## config.mk

```make
export PLATFORM = asap7
export DESIGN_NAME = conv_phase_centers_ctrl
export DESIGN_NICKNAME = d
export VERILOG_FILES = /design/src/rtl/conv_phase_centers_ctrl.sv
export SDC_FILE = /design/constraint.sdc
export NUM_CORES = 1
export LEC_CHECK = 0
export BUFFER_PORTS_ARGS = -buffer_cell BUFx2_ASAP7_75t_R
export CORE_ASPECT_RATIO = 1.1
export CORE_MARGIN = 1
export CORE_UTILIZATION = 59
export CORNER = BC
export CTS_BUF_LIST = BUFx16f_ASAP7_75t_R
export DETAILED_ROUTE_END_ITERATION = 7
export PLACE_DENSITY = 0.84
export SLEW_MARGIN = 20
export SYNTH_ARGS = -nofsm -noshare
export SYNTH_HDL_FRONTEND = slang
export SYNTH_SLANG_ARGS = --single-unit
export TNS_END_PERCENT = 1
```

## constraint.sdc

```tcl
# times in ps, capacitances in fF
create_clock -name user_clk -period 400 [get_ports user_clk]
set_input_delay 40 -clock user_clk [delete_from_list [all_inputs] [get_ports user_clk]]
set_output_delay 40 -clock user_clk [all_outputs]
set_load 10 [all_outputs]
```

## src/rtl/conv_phase_centers_ctrl.sv

```systemverilog
// rtl/conv_phase_centers_ctrl.sv - phase-center table command sequencer
// Decodes toggle-strobed register commands into shadow-bank writes and frame-aligned bank swaps.
module conv_phase_centers_ctrl #(
  parameter int ADDR_W = 8,
  parameter int DATA_W = 16
) (
  input  logic              user_clk,
  input  logic              user_rst_n,
  input  logic [31:0]       reg_data,
  input  logic              frame_sync,
  output logic              tbl_we,
  output logic [ADDR_W:0]   tbl_addr,
  output logic [DATA_W-1:0] tbl_data,
  output logic              active_bank,
  output logic [31:0]       status
);

  typedef enum logic [1:0] {
    S_IDLE,
    S_WRITE,
    S_CLEAR,
    S_SWAP_WAIT
  } state_t;

  localparam logic [1:0]        OP_WRITE  = 2'b00;
  localparam logic [1:0]        OP_COMMIT = 2'b01;
  localparam logic [1:0]        OP_CLEAR  = 2'b10;
  localparam logic [ADDR_W-1:0] CLR_LAST  = '1;
  localparam logic [15:0]       WC_MAX    = 16'hFFFF;

  state_t              state_q, state_d;
  logic [31:0]         d1_q, d2_q;
  logic                last_tog_q, last_tog_d;
  logic                primed_q, primed_d;
  logic                swap_pending_q, swap_pending_d;
  logic                active_bank_q, active_bank_d;
  logic [15:0]         write_count_q, write_count_d;
  logic [ADDR_W-1:0]   clr_addr_q, clr_addr_d;
  logic                tbl_we_q, tbl_we_d;
  logic [ADDR_W:0]     tbl_addr_q, tbl_addr_d;
  logic [DATA_W-1:0]   tbl_data_q, tbl_data_d;

  logic [1:0]          cmd_op;
  logic [ADDR_W-1:0]   cmd_ch;
  logic [DATA_W-1:0]   cmd_val;
  logic [ADDR_W-1:0]   clr_next;
  logic                accept;

  // The capture pipeline keeps sampling through reset so that priming sees the
  // word software left behind, not a reset value that would look like a toggle.
  always_ff @(posedge user_clk) begin
    d1_q <= reg_data;
    d2_q <= d1_q;
  end

  always_comb begin
    cmd_op   = d2_q[30:29];
    cmd_ch   = d2_q[16 +: ADDR_W];
    cmd_val  = d2_q[DATA_W-1:0];
    clr_next = clr_addr_q + 1'b1;
    accept   = primed_q && (state_q == S_IDLE) && (d2_q[31] != last_tog_q) && (d1_q == d2_q);

    state_d        = state_q;
    last_tog_d     = last_tog_q;
    primed_d       = primed_q;
    swap_pending_d = swap_pending_q;
    active_bank_d  = active_bank_q;
    write_count_d  = write_count_q;
    clr_addr_d     = clr_addr_q;
    tbl_we_d       = 1'b0;
    tbl_addr_d     = tbl_addr_q;
    tbl_data_d     = tbl_data_q;

    if (!primed_q) begin
      primed_d   = 1'b1;
      last_tog_d = d2_q[31];
    end

    case (state_q)
      S_IDLE: begin
        if (accept) begin
          last_tog_d = d2_q[31];
          case (cmd_op)
            OP_WRITE: begin
              state_d       = S_WRITE;
              tbl_we_d      = 1'b1;
              tbl_addr_d    = {~active_bank_q, cmd_ch};
              tbl_data_d    = cmd_val;
              write_count_d = (write_count_q == WC_MAX) ? write_count_q : write_count_q + 16'd1;
            end
            OP_COMMIT: begin
              state_d        = S_SWAP_WAIT;
              swap_pending_d = 1'b1;
            end
            OP_CLEAR: begin
              state_d    = S_CLEAR;
              clr_addr_d = '0;
              tbl_we_d   = 1'b1;
              tbl_addr_d = {~active_bank_q, {ADDR_W{1'b0}}};
              tbl_data_d = '0;
            end
            default: ;
          endcase
        end
      end
      S_WRITE: begin
        state_d = S_IDLE;
      end
      S_CLEAR: begin
        // clr_addr_q is the address being driven this cycle
        if (clr_addr_q == CLR_LAST) begin
          state_d       = S_IDLE;
          write_count_d = '0;
        end else begin
          clr_addr_d = clr_next;
          tbl_we_d   = 1'b1;
          tbl_addr_d = {~active_bank_q, clr_next};
          tbl_data_d = '0;
        end
      end
      S_SWAP_WAIT: begin
        if (frame_sync) begin
          state_d        = S_IDLE;
          active_bank_d  = ~active_bank_q;
          swap_pending_d = 1'b0;
          write_count_d  = '0;
        end
      end
      default: state_d = S_IDLE;
    endcase
  end

  always_ff @(posedge user_clk or negedge user_rst_n) begin
    if (!user_rst_n) begin
      state_q        <= S_IDLE;
      last_tog_q     <= 1'b0;
      primed_q       <= 1'b0;
      swap_pending_q <= 1'b0;
      active_bank_q  <= 1'b0;
      write_count_q  <= '0;
      clr_addr_q     <= '0;
      tbl_we_q       <= 1'b0;
      tbl_addr_q     <= '0;
      tbl_data_q     <= '0;
    end else begin
      state_q        <= state_d;
      last_tog_q     <= last_tog_d;
      primed_q       <= primed_d;
      swap_pending_q <= swap_pending_d;
      active_bank_q  <= active_bank_d;
      write_count_q  <= write_count_d;
      clr_addr_q     <= clr_addr_d;
      tbl_we_q       <= tbl_we_d;
      tbl_addr_q     <= tbl_addr_d;
      tbl_data_q     <= tbl_data_d;
    end
  end

  assign tbl_we      = tbl_we_q;
  assign tbl_addr    = tbl_addr_q;
  assign tbl_data    = tbl_data_q;
  assign active_bank = active_bank_q;
  assign status      = {(state_q != S_IDLE), swap_pending_q, active_bank_q, primed_q, 12'd0, write_count_q};

endmodule

```

==> impl_metrics.ini, run 1 <==
[setup_path]
rrSetupSlack_ps = 105
cp-end-kind = flip-flop
cp.arrival_ps = 323
cp_slowest_cell = DFFASRHQNx1
start_kind = flip-flop
crit_type = flip-flop to flip-flop
max_stage_delay_ps = 68
cp_cell_sequence = NAND2x2 > AO21x1 > OR4x1 > OR4x1 > OA31x2 > BUFx3 > OR3x1 > OAI21x1
critical_path_required_ps = 428
crit_buf_inv = 1
critPathTopFamily = simple AND/OR/NAND/NOR gates
crit_top_cell = OR4x1
crit_fanout = 17

[global_route]
first_global_vias = 4874
grt_max_degree = 57
grt.overflow.total = 0
grt_pass1_wl_mm = 2.33
grtUsageTotal_pct = 10.3

[timing]
tightest_slew_ps = 191
slew_violations = 0
fin_hold_ws_ps = 5.47
tns_ps = 0
period_share_pct = 73.7
timing.final.hold_violations = 0
slew_headroom_pct = 40.2
fmax_mhz = 3390
rsz0062_at_grt = no
setup_violations = 0
period_needed_ps = 295
skew_ps = 5.65

[clock_tree]
insertion_delay_ps = 46
clock_tree.root_cell = BUFx16f
clk_pin_slew_ps = 9
cts-buffers-inserted = 17
htree_levels = 4
clockBufferDepth = 2
cts_tree = done
cts_sinks = 120

[power]
p_leak_nw = 49.4
pwr_density_cell_mw_per_mm2 = 21900
irDropWorstVdd_mv = 13.7
power.total_w = 0.00204

[cells_and_area]
area_growth_pct = 25.4
diodes = 0
drive_above_1_share_pct = 34.0
fin_nets = 705

[route]
drtAntennaViolNets = 0
drt-total-wl_mm = 1.43
initialDrtViolationCount = 102
drc = 0
dr.pass1.iters = 4
via_count = 4970
viasPerCell = 6.47
post_drt_wl_per_cell_um = 1.86

[min_path]
worst_hold_path_type = primary input to flip-flop

[yosys]
yosysTopAreaCell = DFFASRHQNx1
yosys_warnings = 1
ys_types = 41
syn_inst = 497
synth_area_leaders = DFFASRHQNx1, DFFHQNx1, INVx1, XOR2x2, OR3x1
synth_seq_cells = 120
syn-cell-area_sq_um = 74.3
ys_seq_area_share_pct = 53.7
synth_top_area_share_pct = 28.6
postSynthAreaPerCell_sq_um = 0.150

[die]
initial_core_util_pct = 60.2
fp.dieArea_sq_um = 175
rows = 43
die_w_um = 12.7
fp.dieH_um = 13.8
coreArea_sq_um = 124
io_pins = 94

[status]
status = finished, final reports clean

[placed_design]
place_congestion = 0.594
dp_hpwl_um = 993
portBuffers = 81

[flow_run]
drv_cap = 0
layout by cell type, fill, tap and decap left out, types with 9 or more instances in the layout:
master         n
AND5x1         9
AND3x1         9
BUFx16f       20
OA21x2        18
OR2x2         10
NOR2x1        14
OR3x1         37
BUFx2        113
AND2x2        11
DFFASRHQNx1   56
TIELOx1       12
XOR2x2        26
DFFHQNx1      64
AO21x1        17
TIEHIx1       57
INVx1         97
OAI21x1       26
metrics by stage:
stage	cells	instance area [sq um]	utilization [%]	setup slack, ps
after global routing	768	93.2	75.5	97.3
after floorplan	564	77.3	-	143
after detailed placement	705	83.6	67.7	116
after CTS	768	93.2	75.5	113
after global placement	705	83.6	67.7	119
final	768	93.2	75.5	105
report_power, final:
| part | internal (W) | switching (W) | leakage, nW |
|---|---|---|---|
| clock network | 0.000466 | 0.000230 | 7.08 |
| registers | 0.000511 | 0.0000734 | 15.7 |
| logic | 0.000272 | 0.000488 | 26.5 |
| total | 0.00125 | 0.000791 | 49.4 |
what timing repair did:
action	4_1_cts	5_1_grt
gates resized for setup	0	0
setup buffers	0	0
endpoints found under the hold margin	32	0
hold buffers	32	0
registers in the layout, summed over array words and instances, names as in the netlist:
name            flops
d1_q               32
d2_q               32
tbl_data           16
write_count_q      16
tbl_addr            9
clr_addr_q          8
state_q             2
active_bank         1
last_tog_q          1
primed_q            1
swap_pending_q      1
tbl_we              1
synthesized netlist by cell type, drive strengths merged:
library cell	n
INV	98
DFFHQN	64
DFFASRHQN	56
OR3	38
BUF	28
OAI21	26
XOR2	26
OA21	18
AO21	17
NOR2	14
AND2	12
AO22	10
OR2	10
AND3	9
AND5	9
NAND2	9
AO221	8
AOI21	8
OR4	8
OR5	6
AND4	5
AOI22	3
NOR3	3
OA211	3
XNOR2	2
AO211	1
NAND3	1
OA22	1
OA31	1
OAI22	1
TIEHI	1
TIELO	1
worst paths after layout:
path,to,cells after the start,start
setup / recovery,tbl_data[5],8,state_q[0]
hold / removal,d1_q[14],2,reg_data[14]
setup reg to reg,tbl_data[5],8,state_q[0]
hold reg to reg,d2_q[20],1,d1_q[20]
max in group asynchronous,tbl_data[12],1,user_rst_n
min in group asynchronous,write_count_q[12],1,user_rst_n
layout make-up:
class | count | area, sq um
flip-flops and latches | 120 | 39.9
fillers | 536 | 30.3
inverters | 98 | 4.30
tie cells | 69 | 3.02
multi-input cells | 249 | 27.8
repair buffers | 115 | 8.41
clock buffers | 20 | 6.42
clock inverters | 11 | 0.816
well taps | 86 | 2.51
per-layer routing:
metal / track usage, % / vias up / wire [um]
M1: - / 1905 / -
M2: 21.0 / 2667 / 475
M3: 21.8 / 324 / 765
M4: 3.73 / 74 / 131
M5: 4.12 / 0 / 59
M6: 0 / 0 / 0
M7: 0 / - / 0
kinds of logic after synthesis:
family / count (synthesis) / synth area share (%)
buf+inv: 126 / 8.77
xor+xnor: 28 / 6.04
other cells: 2 / 0.118
simple gates: 124 / 16.1
flops: 120 / 53.7
compound gates: 97 / 15.3
No activity file was read; power rests on OpenSTA's default activity.
==> inputs of run 2 (changes only) <==
Settings changed: CORE_UTILIZATION 59 to 51, PLACE_DENSITY 0.84 to 0.77.
Clock period 400 ps to 250 ps, I/O delays scaled along.
==> impl_metrics.ini, run 2 (same netlist as run 1, synthesis figures left out) <==
[placed_design]
pre_cts_ws_ps = 4.99
dp_hpwl_mm = 1.08
place_congestion = 0.573
portBuffers = 81

[setup_path]
reg2reg_depth = 8
crit_type = flip-flop to flip-flop
cp-end-kind = flip-flop
start_kind = flip-flop
crit_fanout = 18
cp.depth = 8
critPathTopFamily = simple AND/OR/NAND/NOR gates
crit_buf_inv = 1
critical_path_required_ps = 279
cp_cell_sequence = XOR2x2 > OR4x1 > OR5x1 > OR3x2 > OA31x2 > BUFx6f > OR3x1 > OAI21x1
max_stage_delay_ps = 39
cp_slowest_cell = DFFHQNx1
cp.arrival_ps = 280

[die]
rows = 46
io_pins = 94
coreArea_sq_um = 142
fp.dieArea_sq_um = 198
initial_core_util_pct = 52.3
die_w_um = 13.5
fp.dieH_um = 14.7

[status]
violations = setup timing
status = complete, but fails checks

[timing]
slew_headroom_pct = 38.2
period_needed_ps = 252
fin_hold_ws_ps = 1.40
skew_ps = 6.96
tns_ps = -3.84
period_share_pct = 101
timing.final.hold_violations = 0
slew_violations = 0
fin_ws_ps = -1.73
fmax_mhz = 3970
rsz0062_at_grt = yes
setup_violations = 4
tightest_slew_ps = 198

[power]
p_leak_nw = 55.0
irDropWorstVdd_mv = 8.82
pwr_density_cell_mw_per_mm2 = 34300

[cells_and_area]
layout.area.seq_sq_um = 39.9
fin_nets = 788
diodes = 0
fin_util_pct = 70.6
drive_above_1_share_pct = 41.0
final_cell_mix = BUFx2, INVx1, DFFHQNx1
nFillCells = 602
final_common_cell = BUFx2
area_growth_pct = 34.9
multi_input_area_sq_um = 27.9
reg_top3 = d1_q (32), d2_q (32)

[clock_tree]
htree_levels = 4
cts_tree = done
insertion_delay_ps = 48
cts_sinks = 120
clock_tree.root_cell = BUFx16f
clk_pin_slew_ps = 9
cts-buffers-inserted = 17
clockBufferDepth = 2

[flow_run]
drv_cap = 0

[global_route]
first_global_vias = 5267
grt_pass1_wl_mm = 2.49
grt_max_degree = 57
grt.overflow.total = 0
grtUsageTotal_pct = 10.0

[route]
via_count = 5430
drt-total-wl_mm = 1.59
post_drt_wl_per_cell_um = 1.85
viasPerCell = 6.33
drtAntennaViolNets = 0
drc = 0
dr.pass1.iters = 3
initialDrtViolationCount = 107

[min_path]
worst_hold_path_type = primary input to flip-flop
hold_depth = 3
-- run 2: changes by cell type in the layout (fill, tap and decap cells not counted), moves of 2 or more --
| cell | change |
|---|---|
| BUFx2 | +53 |
| BUFx3 | +27 |
| BUFx6f | +2 |
| INVx1 | +3 |
| INVx2 | -3 |
-- run 2: area by class of cell --
type                            instances  share of cell area (%)
Inverter                               98                    4.29
Tap cell                               92                    2.67
Multi-Input combinational cell        249                    27.8
Sequential cell                       120                    39.8
Tie cell                               69                    3.01
Clock buffer                           21                    6.71
Clock inverter                         11                   0.785
Timing Repair Buffer                  198                    15.0
-- run 2: timing repair --
item / 4_1_cts / 5_1_grt
gates resized for setup: 1 / 3
pin swaps: 1 / 12
setup buffers: 0 / 1
setup endpoints to repair: 9 / 30
hold buffers: 75 / 10
endpoints found under the hold margin: 32 / 10
-- run 2: per-layer routing --
layer | share of wire (%) | global-route usage [%] | wire (um)
M3 | 54 | 22.3 | 853
M6 | 0 | 0 | 0
M7 | 0 | 0 | 0
M5 | 3.3 | 2.77 | 52
M2 | 34 | 19.8 | 540
M4 | 9.0 | 3.84 | 143
-- run 2: report_power, final --
group	total [W]	internal [W]	switching, W
Combinational	0.00138	0.000533	0.000849
Clock	0.00115	0.000782	0.000372
Sequential	0.000906	0.000817	0.0000890
Total	0.00344	0.00213	0.00131
-- run 2: metrics by stage --
| step | instances | total power, W | instance area, sq um |
|---|---|---|---|
| detailed placement | 740 | 0.00225 | 86.4 |
| floorplan | 564 | 0.00200 | 77.3 |
| CTS | 847 | 0.00342 | 99.4 |
| global route | 858 | 0.00352 | 100 |
| global placement | 740 | 0.00223 | 86.4 |
| finish | 858 | 0.00344 | 100 |
-- run 2: worst paths after layout --
kind / start / endpoint / slack (ps)
worst max-delay path: d2_q[15] / tbl_data[0] / -2
worst min register to register: d1_q[15] / d2_q[15] / 31
worst min-delay path: reg_data[9] / d1_q[9] / 1
max in group asynchronous: user_rst_n / tbl_data[15] / 191
worst max register to register: d2_q[15] / tbl_data[0] / -2
min in group asynchronous: user_rst_n / write_count_q[12] / 19
-- run 2: worst reg2reg max path: stages (launching register included) --
cell,delay (ps)
DFFHQNx1,39
XOR2x2,22
OR4x1,26
OR5x1,29
OR3x2,31
OA31x2,27
BUFx6f,23
OR3x1,30
OAI21x1,7
==> inputs of run 3 (changes only) <==
Settings changed: ABC_AREA set to 1, CORE_UTILIZATION 51 to 52, PLACE_DENSITY 0.77 to 0.78.
==> impl_metrics.ini, run 3 <==
[status]
status = complete, but fails checks
violations = hold timing

[cells_and_area]
reg_top3 = d1_q (32), d2_q (32)
diodes = 0
final_common_cell = BUFx2
final_cells = 951
area_growth_pct = 28.7
final_cell_mix = BUFx2, INVx1, OAI21x1
fin_nets = 875
nFillCells = 737
drive_above_1_share_pct = 36.5
fin_util_pct = 68.8

[timing]
tns_ps = 0
setup_violations = 0
fmax_mhz = 4150
slew_violations = 0
period_needed_ps = 241
timing.final.hold_violations = 2
tightest_slew_ps = 132
slew_headroom_pct = 58.7
fin_hold_ws_ps = -2.94
skew_ps = 7.37
period_share_pct = 96.4
rsz0062_at_grt = no

[route]
viasPerCell = 5.74
via_count = 5454
post_drt_wl_per_cell_um = 1.59
drc = 0
dr.pass1.iters = 4
drt-total-wl_mm = 1.51
drtAntennaViolNets = 0
initialDrtViolationCount = 113

[power]
irDropWorstVdd_mv = 7.65
p_leak_nw = 64.2
pwr_density_cell_mw_per_mm2 = 17300

[yosys]
synth.top_cells.by_count = INVx1, OAI21x1, DFFHQNx1
synth_seq_cells = 120
synth_area_leaders = DFFASRHQNx1, DFFHQNx1, OAI21x1, NOR2x1, NAND2x1
syn-cell-area_sq_um = 86.7
ys_seq_area_share_pct = 46.0
yosys_warnings = 1
synthArstFlopShare_pct = 46.7
postSynthAreaPerCell_sq_um = 0.145
synth_top_area_share_pct = 24.5
yosysTopAreaCell = DFFASRHQNx1
syn_inst = 599
synth_flop_cell = DFFHQNx1
ys_types = 31
yosysMostFrequentCell = INVx1

[flow_run]
drv_cap = 0

[die]
die_w_um = 14.3
initial_core_util_pct = 53.5
fp.dieH_um = 15.5
io_pins = 94
rows = 49
fp.dieArea_sq_um = 222
coreArea_sq_um = 162

[setup_path]
cp.arrival_ps = 280
crit_fanout = 12
cp-end-kind = flip-flop
start_kind = flip-flop
crit_type = flip-flop to flip-flop
critical_path_required_ps = 289

[clock_tree]
clk_pin_slew_ps = 9
htree_levels = 4
cts_tree = done
cts-buffers-inserted = 17
clockBufferDepth = 2
cts_sinks = 120
clock_tree.root_cell = BUFx16f
insertion_delay_ps = 49

[global_route]
grt_max_degree = 37
grt.overflow.total = 0
first_global_vias = 5626
grt_pass1_wl_mm = 2.53
grtUsageTotal_pct = 8.73

[placed_design]
dp_hpwl_mm = 1.11
place_congestion = 0.557
dp_cells = 830
portBuffers = 81

[min_path]
worst_hold_path_type = primary input to async pin
[run 3: cell count changes after synthesis, moves of 9 or more]
cell | previous run | this run
AND5x1 | 9 | 0
XNOR2x2 | 2 | 19
OR2x2 | 10 | 0
NAND2x1 | 8 | 54
OA21x2 | 18 | 3
NAND2x2 | 1 | 15
NAND3x1 | 1 | 20
OAI21x1 | 26 | 85
OR3x1 | 37 | 0
NOR2x1 | 14 | 55
[run 3: through the flow]
step                hold slack, ps  area [sq um]  setup WS, ps  total power, W
finish                       -2.94           112          8.98         0.00193
global route                 0.134           112         0.872         0.00197
floorplan                     8.10          89.6         0.898        0.000746
CTS                          0.154           111          9.45         0.00193
detailed placement            26.8          97.0          13.5        0.000770
global placement              26.7          97.0          17.0        0.000768
[run 3: timing repair]
item | 4_1_cts | 5_1_grt
hold buffers | 88 | 0
endpoints found under the hold margin | 33 | 0
endpoints found under the setup margin | 0 | 27
setup buffers | 0 | 1
resized for setup | 0 | 1
[run 3: where the power goes]
group | switching, W | internal (W) | total, W
logic | 0.000101 | 0.0000881 | 0.000189
registers | 0.0000195 | 0.000581 | 0.000601
clock network | 0.000407 | 0.000729 | 0.00114
total | 0.000528 | 0.00140 | 0.00193
[run 3: cells by family after synthesis]
logic type | count (synthesis) | synth area share [%]
AND/OR/NAND/NOR | 185 | 22.8
other | 2 | 0.101
flip-flops | 120 | 46.0
buffers and inverters | 143 | 9.33
XOR/XNOR | 41 | 7.58
AO/OA/AOI/OAI | 108 | 14.2
[run 3: final cells by class]
| type | count | area, sq um | area share, % |
|---|---|---|---|
| inverter | 111 | 5.04 | 4.52 |
| clock inverter | 13 | 1.91 | 1.71 |
| tap | 98 | 2.86 | 2.56 |
| multi-input combinational | 334 | 38.6 | 34.6 |
| clock buffer | 19 | 6.09 | 5.46 |
| timing repair buffer | 187 | 14.1 | 12.7 |
| sequential | 120 | 39.9 | 35.8 |
| tie | 69 | 3.02 | 2.71 |
[run 3: worst max-delay path, cell delays in order, from the launching register on]
cell	delay (ps)
DFFASRHQNx1	56
NAND2x2	25
NOR2x2	13
NAND3x2	14
INVx2	9
NAND2x2	10
NOR2x2	11
NAND3x2	17
AOI21x1	21
BUFx6f	26
NAND3x1	18
NAND2x2	7
[run 3: final timing paths]
kind                             start           endpoint  slack [ps]  depth (start not counted)
setup / recovery            state_q[0]  write_count_q[10]           9                         11
hold / removal              user_rst_n  write_count_q[11]          -3                          1
setup reg to reg            state_q[0]  write_count_q[10]           9                         11
hold reg to reg               d1_q[30]           d2_q[30]          30                          1
max in group asynchronous   user_rst_n  write_count_q[15]         172                          2
min in group user_clk      reg_data[8]            d1_q[8]           2                          3
[run 3: routing by layer]
metal	routed length (um)	share of wire, %	GRT usage, %	up-vias
M1	-	-	-	2227
M2	500	33	17.4	2905
M3	820	54	19.0	257
M4	133	8.8	3.23	65
M5	53	3.5	2.85	0
M6	0	0	0	0
M7	0	0	0	-
